`src/rtl/exec_branch_unit.sv`:
```
// exec_branch_unit: resolves JAL/JALR/conditional branches in the exec stage,
// checks that the next decoded instruction follows each resolved branch, and
// on a mispredict issues a registered redirect and a fixed-length recovery
// window. Keeps saturating branch / mispredict counters for perf CSRs.
module exec_branch_unit #(
  parameter int unsigned XLEN         = 64,
  parameter int unsigned ALEN         = 64,
  parameter int unsigned FLUSH_CYCLES = 2,
  parameter int unsigned CNT_W        = 32
) (
  input  logic             clk,
  input  logic             rst,
  input  logic             input_valid,
  input  logic             input_valid_unless_mispredict,
  input  logic             input_is_branch,
  input  logic [4:0]       opcode,
  input  logic [2:0]       funct3,
  input  logic [XLEN-1:0]  rs1_data,
  input  logic [XLEN-1:0]  rs2_data,
  input  logic [11:0]      i_imm,
  input  logic [19:0]      j_imm,
  input  logic [11:0]      b_imm,
  input  logic [ALEN-1:0]  decode_instruction_addr,
  input  logic [ALEN-1:0]  decode_instruction_next_addr,
  output logic             output_valid,
  output logic             exception,
  output logic             taken,
  output logic [XLEN-1:0]  result,
  output logic [ALEN-1:0]  target,
  output logic             mispredict_detected,
  output logic             redirect_valid,
  output logic [ALEN-1:0]  redirect_addr,
  output logic             recovering,
  output logic [CNT_W-1:0] branch_count,
  output logic [CNT_W-1:0] mispredict_count
);

  localparam logic [4:0] OP_JAL    = 5'b11011;
  localparam logic [4:0] OP_JALR   = 5'b11001;
  localparam logic [4:0] OP_BRANCH = 5'b11000;

  localparam int unsigned CD_W = $clog2(FLUSH_CYCLES + 1);

  typedef enum logic {
    IDLE,
    RECOVER
  } state_t;

  state_t            state;
  logic [CD_W-1:0]   countdown;

  // Expected-PC tracker: where the next decoded instruction must come from
  logic              exp_valid;
  logic [ALEN-1:0]   exp_pc;

  // Target datapath
  logic [ALEN-1:0]   jal_off;
  logic [ALEN-1:0]   br_off;
  logic [ALEN-1:0]   jalr_off;
  logic [ALEN-1:0]   jal_tgt;
  logic [ALEN-1:0]   br_tgt;
  logic [ALEN-1:0]   jalr_sum;
  logic [ALEN-1:0]   jalr_tgt;

  // Resolution of the slot currently presented
  logic              illegal;
  logic              cond;
  logic [ALEN-1:0]   comp_tgt;
  logic              taken_next;
  logic [ALEN-1:0]   target_next;
  logic              exception_next;
  logic              accept;

  // Immediates are sign-extended to the address width before the adds
  assign jal_off  = ALEN'($signed({j_imm, 1'b0}));
  assign br_off   = ALEN'($signed({b_imm, 1'b0}));
  assign jalr_off = ALEN'($signed(i_imm));

  assign jal_tgt  = decode_instruction_addr + jal_off;
  assign br_tgt   = decode_instruction_addr + br_off;
  assign jalr_sum = ALEN'(rs1_data) + jalr_off;
  assign jalr_tgt = {jalr_sum[ALEN-1:1], 1'b0};

  // Decode legality, branch condition and the computed target by opcode
  always_comb begin
    illegal  = 1'b0;
    cond     = 1'b0;
    comp_tgt = br_tgt;
    case (opcode)
      OP_JAL: begin
        cond     = 1'b1;
        comp_tgt = jal_tgt;
      end
      OP_JALR: begin
        cond     = 1'b1;
        comp_tgt = jalr_tgt;
        illegal  = (funct3 != 3'b000);
      end
      OP_BRANCH: begin
        comp_tgt = br_tgt;
        case (funct3)
          3'b000:  cond = (rs1_data == rs2_data);
          3'b001:  cond = (rs1_data != rs2_data);
          3'b100:  cond = ($signed(rs1_data) <  $signed(rs2_data));
          3'b101:  cond = ($signed(rs1_data) >= $signed(rs2_data));
          3'b110:  cond = (rs1_data <  rs2_data);
          3'b111:  cond = (rs1_data >= rs2_data);
          default: illegal = 1'b1;
        endcase
      end
      default: illegal = 1'b1;
    endcase
  end

  // An illegal instruction never redirects; a misaligned target only faults when taken
  assign taken_next     = cond && !illegal;
  assign target_next    = taken_next ? comp_tgt : decode_instruction_next_addr;
  assign exception_next = illegal || (taken_next && target_next[0]);

  assign mispredict_detected = !recovering && input_valid_unless_mispredict &&
                               exp_valid && (exp_pc != decode_instruction_addr);

  assign accept = input_valid && input_is_branch && !recovering && !mispredict_detected;

  // Registered resolution results; values hold between accepts
  always_ff @(posedge clk) begin
    if (rst) begin
      output_valid <= 1'b0;
      exception    <= 1'b0;
      taken        <= 1'b0;
      result       <= '0;
      target       <= '0;
    end else begin
      output_valid <= accept;
      if (accept) begin
        exception <= exception_next;
        taken     <= taken_next;
        result    <= XLEN'(decode_instruction_next_addr);
        target    <= target_next;
      end
    end
  end

  // Expected-PC tracker; frozen while recovering, bubbles leave it untouched
  always_ff @(posedge clk) begin
    if (rst) begin
      exp_valid <= 1'b0;
      exp_pc    <= '0;
    end else if (!recovering) begin
      if (mispredict_detected) begin
        exp_valid <= 1'b0;
      end else if (accept) begin
        exp_valid <= !exception_next;
        if (!exception_next) begin
          exp_pc <= target_next;
        end
      end else if (input_valid_unless_mispredict) begin
        exp_valid <= 1'b0;
      end
    end
  end

  // Redirect / recovery FSM: the countdown is loaded with the window length and
  // the exit happens on the cycle it would reach zero, so recovering stays high
  // for exactly FLUSH_CYCLES cycles.
  always_ff @(posedge clk) begin
    if (rst) begin
      state          <= IDLE;
      countdown      <= '0;
      redirect_valid <= 1'b0;
      redirect_addr  <= '0;
      recovering     <= 1'b0;
    end else begin
      redirect_valid <= 1'b0;
      case (state)
        IDLE: begin
          if (mispredict_detected) begin
            state          <= RECOVER;
            countdown      <= CD_W'(FLUSH_CYCLES);
            redirect_valid <= 1'b1;
            redirect_addr  <= exp_pc;
            recovering     <= 1'b1;
          end
        end
        RECOVER: begin
          if (countdown <= CD_W'(1)) begin
            state      <= IDLE;
            countdown  <= '0;
            recovering <= 1'b0;
          end else begin
            countdown <= countdown - CD_W'(1);
          end
        end
        default: begin
          state      <= IDLE;
          countdown  <= '0;
          recovering <= 1'b0;
        end
      endcase
    end
  end

  // Saturating perf counters, updated alongside output_valid / redirect_valid
  always_ff @(posedge clk) begin
    if (rst) begin
      branch_count     <= '0;
      mispredict_count <= '0;
    end else begin
      if (accept && (branch_count != '1)) begin
        branch_count <= branch_count + CNT_W'(1);
      end
      if (mispredict_detected && (mispredict_count != '1)) begin
        mispredict_count <= mispredict_count + CNT_W'(1);
      end
    end
  end

endmodule

```
`config.mk`:
```
export PLATFORM = ihp-sg13g2
export DESIGN_NAME = exec_branch_unit
export DESIGN_NICKNAME = d
export VERILOG_FILES = /design/src/rtl/exec_branch_unit.sv
export SDC_FILE = /design/constraint.sdc
export NUM_CORES = 1
export LEC_CHECK = 0
export ABC_AREA = 0
export BUFFER_PORTS_ARGS = -buffer_cell sg13g2_buf_2
export CAP_MARGIN = 20
export CORE_UTILIZATION = 30
export DETAILED_ROUTE_END_ITERATION = 10
export GPL_TIMING_DRIVEN = 0
export PLACE_DENSITY = 0.45
export SLEW_MARGIN = 20
export SYNTH_ARGS = -nofsm -noshare
export SYNTH_HDL_FRONTEND = slang
export SYNTH_SLANG_ARGS = --single-unit
```
`constraint.sdc`:
```
create_clock -name clk -period 2.4 [get_ports clk]
set_input_delay 0.36 -clock clk [delete_from_list [all_inputs] [get_ports clk]]
set_output_delay 0.36 -clock clk [all_outputs]
set_load 0.03 [all_outputs]
```
==> results of run 1 <==
[per-layer routing]
metal | global-route usage | share of wire
Metal4 | 0.0165 | 0.076
Metal3 | 0.220 | 0.45
Metal2 | 0.314 | 0.47
Metal5 | 0.000783 | 0.0047
[worst paths after layout]
check | endpoint | slack, ps | cells after the start
max reg2reg | target[61] | -110 | 15
max | target[61] | -490 | 26
min reg2reg | target[49] | 290 | 2
min | result[9] | 260 | 3
[metrics by stage]
step | hold slack (ps) | area, µm²
floorplan | 284 | 55100
global placement | 280 | 59100
detailed placement | 280 | 60900
CTS | 214 | 69400
global route | 205 | 71600
finish | 260 | 71600
[synthesized netlist by cell type, types with 3 or more instances]
master / count
nand3_1: 248
nand2_1: 479
dfrbpq_1: 329
nand2_2: 3
o21ai_1: 268
nor3_1: 153
a22oi_1: 69
buf_16: 5
or4_1: 26
nand3b_1: 43
or2_1: 51
nor2_1: 264
nand4_1: 103
nor4_2: 6
mux2_1: 73
nor3_2: 4
buf_2: 141
and4_1: 38
buf_4: 67
a21oi_1: 315
nor4_1: 90
nor2b_1: 101
inv_1: 149
and3_1: 56
xor2_1: 142
buf_8: 24
buf_1: 246
a21o_1: 96
nor2_2: 4
and2_1: 96
xnor2_1: 141
nand2b_1: 95
a21oi_2: 4
a221oi_1: 74
or3_1: 27
[state kept, by name, indices dropped and copies added, names as in the netlist, 2 cells and up]
| signal | count |
|---|---|
| exp_pc | 64 |
| redirect_addr | 64 |
| branch_count | 32 |
| target | 64 |
| countdown | 2 |
| result | 64 |
| mispredict_count | 32 |
[cell type report]
type / instances / area, µm²
plain buffers: 458 / 5410
clock buffers: 58 / 2630
clock inverters: 1 / 7.26
fillers: 11377 / 102000
inverters: 149 / 833
multi-input cells: 3075 / 32000
flip-flops and latches: 329 / 16200
tie cells: 329 / 2390
repair buffers: 1045 / 12100
[cells by family after synthesis]
group	synth area share
compound gates	0.160
xor+xnor	0.0779
buf+inv	0.107
flops	0.306
mux	0.0255
other cells	0.000138
simple gates	0.324
[cell usage in the layout (no fill, tap or decap), types with 93 or more instances in the layout]
cell / instances
buf_2: 631
buf_1: 574
nand2_1: 464
tiehi: 329
dfrbpq_1: 306
o21ai_1: 268
a21oi_1: 261
nor2_1: 258
nand3_1: 248
inv_1: 145
xor2_1: 142
xnor2_1: 141
buf_8: 137
buf_16: 126
nor3_1: 107
nand4_1: 103
and2_1: 95
buf_4: 93
nor2b_1: 93
nand2b_1: 93
[report_power, final]
group | internal, µW | total, µW | switching (µW)
logic | 1180 | 2980 | 1790
clock network | 3510 | 5340 | 1830
registers | 7580 | 7630 | 51.4
total | 12300 | 15900 | 3670
[tightest hold or removal path, cell delays in order]
cell     delay [ps]
buf_2            60
nand2_1          30
a21oi_1          50
[repair_timing]
action | 4_1_cts | 5_1_grt
gates resized for setup | 580 | 232
pin swaps | 209 | 157
cloned | 0 | 0
setup buffers | 237 | 158
endpoints found under the setup margin | 295 | 285
==> impl_metrics.csv, run 1 <==
group,metric,value,unit
routing,avgRoutedWirePerCell,41.4,µm
cells_and_area,post_route_cells_drive_above_1_share,0.226,
cts,cts_root_buf,"buf_16",
routing,drcViolationCount,0,
worst_setup_path,crit_type,"in -> reg",
cells_and_area,finish.utilization,0.411,
placement,dp_cells,5053,
hold_path,min_from,"decode_instruction_next_addr[9]",
sta,finalHoldViolations,0,
cts,clock_path_buffers,3,
status,status,"complete, but fails checks",
yosys,ys_ff_latch,329,
cts,cts_sinks,329,
yosys,syn_area_per_cell,13.1,µm²
placement,pre_cts_slack,-2260,ps
power_and_ir_drop,power.total,15900,µW
power_and_ir_drop,power_leakage,6.78,µW
worst_setup_path,start_kind,"input pin",
worst_setup_path,critPathTopFamily,"buffers and inverters",
flow_run,maxCapViolCount,0,
floorplan,coreArea,174000,µm²
routing,wl_metal4,17.1,mm
hold_path,hp-class,"in -> reg",
sta,fin_crit_sh,1.20,
routing,ant_nets,0,
yosys,synth_top_area_frac,0.306,
worst_setup_path,critPathMaxFanout,3,
grt,overflow,0,
worst_setup_path,cp_data_arrival_time,3060,ps
yosys,ys.flop_type,"dfrbpq_1",
grt,antenna_found_initial,0,
yosys,ys_top_cells_by_area,"dfrbpq_1 (31%), nand2_1 (6.6%), a21oi_1 (5.4%), o21ai_1 (4.6%), nand3_1 (4.3%)",
cts,clkLatencyLatePin,290,ps
grt,grt_max_degree,9,
sta,fmax,346,MHz
sta,slew_viol_final,0,
cells_and_area,stdcell_count,5444,
yosys,yosysTopAreaCell,"dfrbpq_1",
cts,clkTransAtPathRegs,30,ps
cells_and_area,fin_nets,5751,
placement,place_congestion,0.555,
grt,grt_pass1_wl,305,mm
grt,grt_pass1_vias,33608,
floorplan,die_area,206000,µm²
yosys,yosysSeqAreaShare,0.306,
sta,worst_pin_slew,697,ps
sta,skew,18.9,ps
floorplan,pin_count,575,
yosys,yosysUniqueCellTypes,40,
sta,rsz0062_at_grt,"yes",
status,violations,"setup timing",
sta,min_period,2890,ps
floorplan,start_util,0.303,
sta,setup_viol_count_final,138,
worst_setup_path,cp_slowest_cell,"a221oi_1",
routing,via_per_inst,6.37,
sta,finalSetupTns,-54300,ps
floorplan,die_w,454,µm
placement,io_buffers,445,
routing,wl_metal3,101,mm
sta,drv_fanout,0,
floorplan,tapCellCount,0,
grt,track_usage,0.136,
routing,metal2_length,107,mm
cts,cts_tree,"done",
cts,cts_hold_buf,0,
power_and_ir_drop,power_density,223,nW/µm²
worst_setup_path,crit_buf_inv,16,
floorplan,fp-row-count,110,
worst_setup_path,regToRegStartpoint,"exp_pc[35]",
worst_setup_path,cp_common_cell,"buf_1",
sta,slew_headroom,0.722,
worst_setup_path,worstSetupStartpoint,"rs1_data[24]",
power_and_ir_drop,peakVddDrop,13.0,mV
worst_setup_path,endpoint_kind,"flop",
worst_setup_path,cp.required,2570,ps
cts,numCtsBuffers,51,
yosys,synth_area,52700,µm²
routing,vias,34697,
yosys,yosys_warnings,1,
cells_and_area,areaGrowthSynthToFinish,35.8,%
placement,place_hpwl,191,mm
floorplan,fp.dieH,454,µm
yosys,synthCells,4037,
worst_setup_path,max_stage_delay,380,ps
cells_and_area,antenna_cells,0,
sta,fin_ws,-491,ps
routing,routed_wl,225,mm
routing,drt_iter0_markers,3068,
cts,htree_levels,3,
routing,dr.pass1.iters,5,
(Power assumes the default switching activity.)
==> run 2, diff against run 1 <==
--- a/config.mk
+++ b/config.mk
@@ -11,7 +11,7 @@
 export CORE_UTILIZATION = 30
 export DETAILED_ROUTE_END_ITERATION = 10
 export GPL_TIMING_DRIVEN = 0
-export PLACE_DENSITY = 0.45
+export PLACE_DENSITY_LB_ADDON = 0.1
 export SLEW_MARGIN = 20
 export SYNTH_ARGS = -nofsm -noshare
 export SYNTH_HDL_FRONTEND = slang
==> impl_metrics.csv, run 2 (synthesis results as in run 1) <==
group,metric,value,unit
grt,antenna_found_initial,0,
cts,numCtsBuffers,51,
power_and_ir_drop,peakVddDrop,7.02,mV
cells_and_area,finish.utilization,0.410,
floorplan,start_util,0.303,
routing,routed_wl,222,mm
worst_setup_path,critPathMaxFanout,8,
hold_path,hp-class,"in -> reg",
worst_setup_path,max_stage_delay,260,ps
worst_setup_path,worstRegToRegCells,15,
placement,place_area,60900,µm²
worst_setup_path,crit_buf_inv,9,
hold_path,min_from,"decode_instruction_next_addr[9]",
cells_and_area,final_common_cell,"buf_2",
worst_setup_path,crit_chain,"buf_2 > buf_1 > xor2_1 > nor4_2 > nand2_2 > or3_1 > a221oi_1 > o21ai_1 > buf_2 > buf_1 > buf_2 > nand2_2 > o21ai_1 > buf_4 > buf_16 > buf_16 > buf_16 > nor3_2 > a21o_2 > o21ai_1",
cts,clock_path_buffers,3,
placement,place_hpwl,189,mm
grt,grt_max_degree,9,
worst_setup_path,worstSetupStartpoint,"rs1_data[35]",
worst_setup_path,endpoint_kind,"flop",
sta,fin_ws,-533,ps
status,status,"complete, but fails checks",
cts,cts_hold_buf,0,
sta,min_period,2930,ps
cts,cts_root_buf,"buf_16",
floorplan,fp.dieH,454,µm
placement,io_buffers,445,
cts,clkTransAtPathRegs,20,ps
sta,fin_crit_sh,1.22,
sta,slew_headroom,0.793,
routing,ant_nets,0,
floorplan,pin_count,575,
worst_setup_path,critPathTopFamily,"buffers and inverters",
cts,cts_tree,"done",
hold_path,hold_end,"result[9]",
sta,drv_fanout,0,
grt,grt_pass1_wl,301,mm
worst_setup_path,cp.required,2570,ps
floorplan,coreArea,174000,µm²
worst_setup_path,cp_data_arrival_time,3100,ps
sta,fmax,341,MHz
grt,grt_pass1_vias,33537,
sta,slew_viol_final,0,
sta,rsz0062_at_grt,"yes",
worst_setup_path,crit_cells,20,
placement,pre_cts_slack,-2200,ps
floorplan,tapCellCount,0,
cells_and_area,post_route_cells_drive_above_1_share,0.231,
worst_setup_path,r2r-end,"target[43]",
power_and_ir_drop,power_density,224,nW/µm²
placement,place_congestion,0.574,
cells_and_area,fin_area,71300,µm²
worst_setup_path,start_kind,"input pin",
floorplan,fp-row-count,110,
cts,cts_sinks,329,
sta,setup_viol_count_final,137,
routing,dr.pass1.iters,5,
flow_run,maxCapViolCount,0,
hold_path,hold_path_depth,3,
worst_setup_path,regToRegStartpoint,"exp_pc[58]",
sta,finalHoldViolations,0,
grt,overflow,0,
sta,worst_pin_slew,519,ps
routing,drt_iter0_markers,2449,
floorplan,die_w,454,µm
floorplan,die_area,206000,µm²
routing,drcViolationCount,0,
cts,clkLatencyLatePin,300,ps
cells_and_area,areaGrowthSynthToFinish,35.3,%
cells_and_area,fin_nets,5677,
grt,track_usage,0.134,
cts,htree_levels,3,
cells_and_area,antenna_cells,0,
status,violations,"setup timing",
routing,vias,34126,
power_and_ir_drop,power_leakage,6.81,µW
routing,via_per_inst,6.35,
worst_setup_path,crit_type,"in -> reg",
worst_setup_path,cp_slowest_cell,"a221oi_1",
routing,avgRoutedWirePerCell,41.3,µm
cells_and_area,final_cell_mix,"buf_2 (645), buf_1 (494), nand2_1 (459), tiehi (329), dfrbpq_1 (292)",
sta,skew,21.4,ps
worst_setup_path,ff2ff_setup_slack,-70,ps
run 2: changes by cell type in the layout (fill, tap and decap cells not counted), moves of 4 or more:
cell	before	now
buf_16	126	143
nor3_2	50	41
dfrbpq_1	306	292
nand2_1	464	459
nand2_2	18	23
buf_4	93	89
buf_2	631	645
buf_8	137	116
buf_1	574	494
nor3_1	107	116
dfrbpq_2	23	37
run 2: timing repair:
action / 4_1_cts / 5_1_grt
resized for setup: 645 / 171
endpoints found under the setup margin: 296 / 268
setup buffers: 214 / 71
pin swaps: 223 / 137
run 2: metrics by stage:
stage	std cells	hold slack, ps	setup TNS [ps]	power (µW)
after floorplan	4365	284	0	9170
after global placement	4810	280	-200430	10100
after detailed placement	5055	281	-328420	10200
after CTS	5313	196	-40970	15800
after global routing	5370	192	-60770	16400
final	5370	261	-54950	16000
run 2: worst max path at each step:
stage                       to  slack [ps]
finish              target[19]        -530
global route        target[45]        -550
CTS                 exp_pc[61]        -430
detailed placement  exp_pc[31]       -2200
global placement    exp_pc[16]       -1210
floorplan           target[61]           7
run 2: where the power goes:
part           total (µW)  internal, µW  switching, µW
combinational        2990          1190           1790
sequential           7630          7580           50.8
clock                5340          3510           1830
total               16000         12300           3670
run 2: layer usage:
metal,wire length [µm],up-vias,track usage
Metal3,99600,1402,0.218
Metal2,105000,16192,0.307
Metal1,-,16456,-
Metal4,15900,76,0.0163
Metal5,1440,-,0.00212
run 2: layout make-up:
class / count / area (µm²)
flip-flops and latches: 329 / 16200
repair buffers: 966 / 11700
inverters: 149 / 831
clock buffers: 58 / 2630
tie cells: 329 / 2390
multi-input cells: 3075 / 32000
clock inverters: 1 / 7.26
fillers: 11346 / 103000
plain buffers: 463 / 5660
run 2: worst reg2reg max path, stage by stage (launching register included):
cell,delay (ps)
dfrbpq_2,210
xor2_1,140
nor4_2,200
nand4_1,160
nor4_2,270
a21oi_2,130
buf_2,100
nor3_2,80
buf_4,130
buf_16,80
nand2_1,50
buf_2,190
buf_1,170
buf_2,190
nor3_2,150
nand2b_1,100
==> run 3, diff against run 2 <==
--- a/config.mk
+++ b/config.mk
@@ -5,10 +5,11 @@
 export SDC_FILE = /design/constraint.sdc
 export NUM_CORES = 1
 export LEC_CHECK = 0
-export ABC_AREA = 0
+export ABC_AREA = 1
 export BUFFER_PORTS_ARGS = -buffer_cell sg13g2_buf_2
 export CAP_MARGIN = 20
 export CORE_UTILIZATION = 30
+export CTS_CLUSTER_SIZE = 5
 export DETAILED_ROUTE_END_ITERATION = 10
 export GPL_TIMING_DRIVEN = 0
 export PLACE_DENSITY_LB_ADDON = 0.1
==> impl_metrics.csv, run 3 <==
group,metric,value,unit
floorplan,pin_count,575,
cts,clkTransAtPathRegs,20,ps
worst_setup_path,ff2ff_setup_slack,-710,ps
worst_setup_path,worstSetupStartpoint,"opcode[2]",
power_and_ir_drop,peakVddDrop,5.54,mV
cells_and_area,fin_area,62400,µm²
placement,place_hpwl,142,mm
yosys,yosysSeqAreaShare,0.371,
hold_path,hp-class,"in -> reg",
power_and_ir_drop,swShare,0.223,
cells_and_area,finish.utilization,0.434,
cells_and_area,post_route_cells_drive_above_1_share,0.247,
grt,grt_max_degree,17,
placement,place_congestion,0.541,
sta,fmax,270,MHz
yosys,yosys_warnings,1,
worst_setup_path,max_stage_delay,230,ps
routing,vias,27803,
routing,routed_wl,169,mm
yosys,syn_area_per_cell,12.2,µm²
power_and_ir_drop,clkPwrFrac,0.438,
power_and_ir_drop,power_frac_seq,0.411,
routing,dr.pass1.iters,5,
power_and_ir_drop,intPower,14600,µW
routing,ant_nets,0,
floorplan,fp-row-count,100,
cells_and_area,final_common_cell,"buf_2",
yosys,yosysMostFrequentCell,"inv_1",
routing,metal2_length,81.9,mm
yosys,synth_commonest_cells,"inv_1 (587), a21oi_1 (555), o21ai_1 (435)",
grt,track_usage,0.124,
flow_run,maxCapViolCount,0,
cts,cts_tree,"done",
grt,grt_pass1_wl,234,mm
sta,skew,15.3,ps
routing,wl_metal3,80.7,mm
floorplan,start_util,0.302,
cts,clkLatencyLatePin,340,ps
cts,cts_root_buf,"buf_16",
worst_setup_path,endpoint_kind,"flop",
cts,numCtsBuffers,83,
floorplan,die_w,416,µm
sta,slew_headroom,0.768,
worst_setup_path,cp_common_cell,"nand2_2",
sta,fin_crit_sh,1.54,
cts,clock_path_buffers,3,
sta,worst_pin_slew,583,ps
floorplan,die_area,173000,µm²
sta,min_period,3700,ps
power_and_ir_drop,power_leakage,5.43,µW
worst_setup_path,worstRegToRegCells,14,
worst_setup_path,critPathMaxFanout,4,
worst_setup_path,crit_type,"in -> reg",
hold_path,hold_end,"result[17]",
yosys,synth_top_area_frac,0.371,
yosys,ys_ff_latch,329,
yosys,yosysUniqueCellTypes,31,
yosys,synthCells,3563,
worst_setup_path,regToRegStartpoint,"exp_pc[11]",
status,status,"complete, but fails checks",
yosys,ys_top_cells_by_area,"dfrbpq_1 (37%), a21oi_1 (12%), o21ai_1 (9.1%), inv_1 (7.4%), nor2_1 (6.3%)",
worst_setup_path,cp_data_arrival_time,3910,ps
grt,grt_pass1_vias,28541,
yosys,ys.flop_type,"dfrbpq_1",
grt,overflow,0,
yosys,synth_area,43400,µm²
routing,avgRoutedWirePerCell,33.7,µm
yosys,yosysTopAreaCell,"dfrbpq_1",
worst_setup_path,cp_slowest_cell,"nand3_1",
sta,setup_viol_count_final,323,
status,violations,"fanout limit, setup timing",
cells_and_area,final_cell_mix,"buf_2 (596), inv_1 (563), buf_1 (493), a21oi_1 (469), o21ai_1 (435)",
cells_and_area,fin_nets,5308,
cells_and_area,multi_input_area,23800,µm²
power_and_ir_drop,power_switching,4180,µW
hold_path,hold_path_depth,3,
placement,place_area,52300,µm²
grt,antenna_found_initial,1,
cts,htree_levels,4,
placement,io_buffers,542,
hold_path,min_from,"decode_instruction_next_addr[17]",
routing,via_per_inst,5.54,
worst_setup_path,start_kind,"input pin",
worst_setup_path,cp.required,2600,ps
cells_and_area,fillers,9253,
cts,cts_sinks,329,
placement,pre_cts_slack,-2600,ps
routing,drcViolationCount,0,
sta,slew_viol_final,0,
floorplan,fp.dieH,416,µm
cells_and_area,ff_latch_area,16100,µm²
routing,wl_metal4,6.66,mm
floorplan,tapCellCount,0,
sta,rsz0062_at_grt,"yes",
floorplan,coreArea,144000,µm²
sta,finalHoldViolations,0,
sta,drv_fanout,2,
worst_setup_path,r2r-end,"result[26]",
power_and_ir_drop,power_density,301,nW/µm²
cells_and_area,areaGrowthSynthToFinish,43.5,%
sta,fin_ws,-1300,ps
routing,drt_iter0_markers,1771,
routing,routed.top_layer,"Metal5",
power_and_ir_drop,combPwrFrac,0.151,
==> run 3: stage by stage <==
stage,hold WS (ps),cells,TNS (ps),power [µW]
after global routing,151,5019,-258790,19400
after global placement,275,4433,-345880,10100
final,210,5020,-195100,18800
after detailed placement,279,4577,-444620,10200
after CTS,145,5087,-225470,18600
after floorplan,280,3891,-55010,9210
==> run 3: power groups by stage <==
stage	Clock [µW]	Sequential, µW	Combinational, µW
2_1_floorplan	0	7880	1330
5_1_grt	8510	7730	3120
4_1_cts	8250	7710	2670
6_report	8230	7720	2830
3_3_place_gp	0	7760	2330
3_5_place_dp	0	7770	2390
==> run 3: layout make-up <==
class | instances | area share
multi-input cells | 2462 | 0.382
flip-flops and latches | 329 | 0.259
repair buffers | 1020 | 0.163
clock buffers | 108 | 0.0718
inverters | 590 | 0.0530
tie cells | 329 | 0.0383
plain buffers | 180 | 0.0328
clock inverters | 1 | 0.0000873
diodes | 1 | 0.0000873
==> run 3: worst max path at each step <==
stage	endpoint	depth (start not counted)
2_1_floorplan	target[63]	47
3_3_place_gp	target[53]	45
3_5_place_dp	target[55]	33
4_1_cts	exp_pc[57]	50
5_1_grt	exp_pc[63]	51
6_report	target[45]	48
==> run 3: critical path, delay by kind of cell <==
| kind | cells | cell delay (ps) |
|---|---|---|
| AND/OR/NAND/NOR | 36 | 2390 |
| AO/OA/AOI/OAI | 5 | 600 |
| buffers and inverters | 7 | 570 |
==> run 3: metal layers <==
layer,up-vias,GRT usage
Metal3,723,0.215
Metal5,-,0
Metal1,14428,-
Metal2,12637,0.283
Metal4,15,0.00490
==> run 3: repair_timing <==
item                                    4_1_cts  5_1_grt
hold buffers                                  0        0
endpoints found under the setup margin      329      329
setup buffers                               404      142
endpoints found under the hold margin         0        0
pin swaps                                    55       98
resized for setup                           179      301
==> run 3: cells by family after synthesis <==
kind of cell / synth area share
other cells: 0.000167
simple gates: 0.237
compound gates: 0.227
flops: 0.371
buf+inv: 0.105
xor+xnor: 0.0598
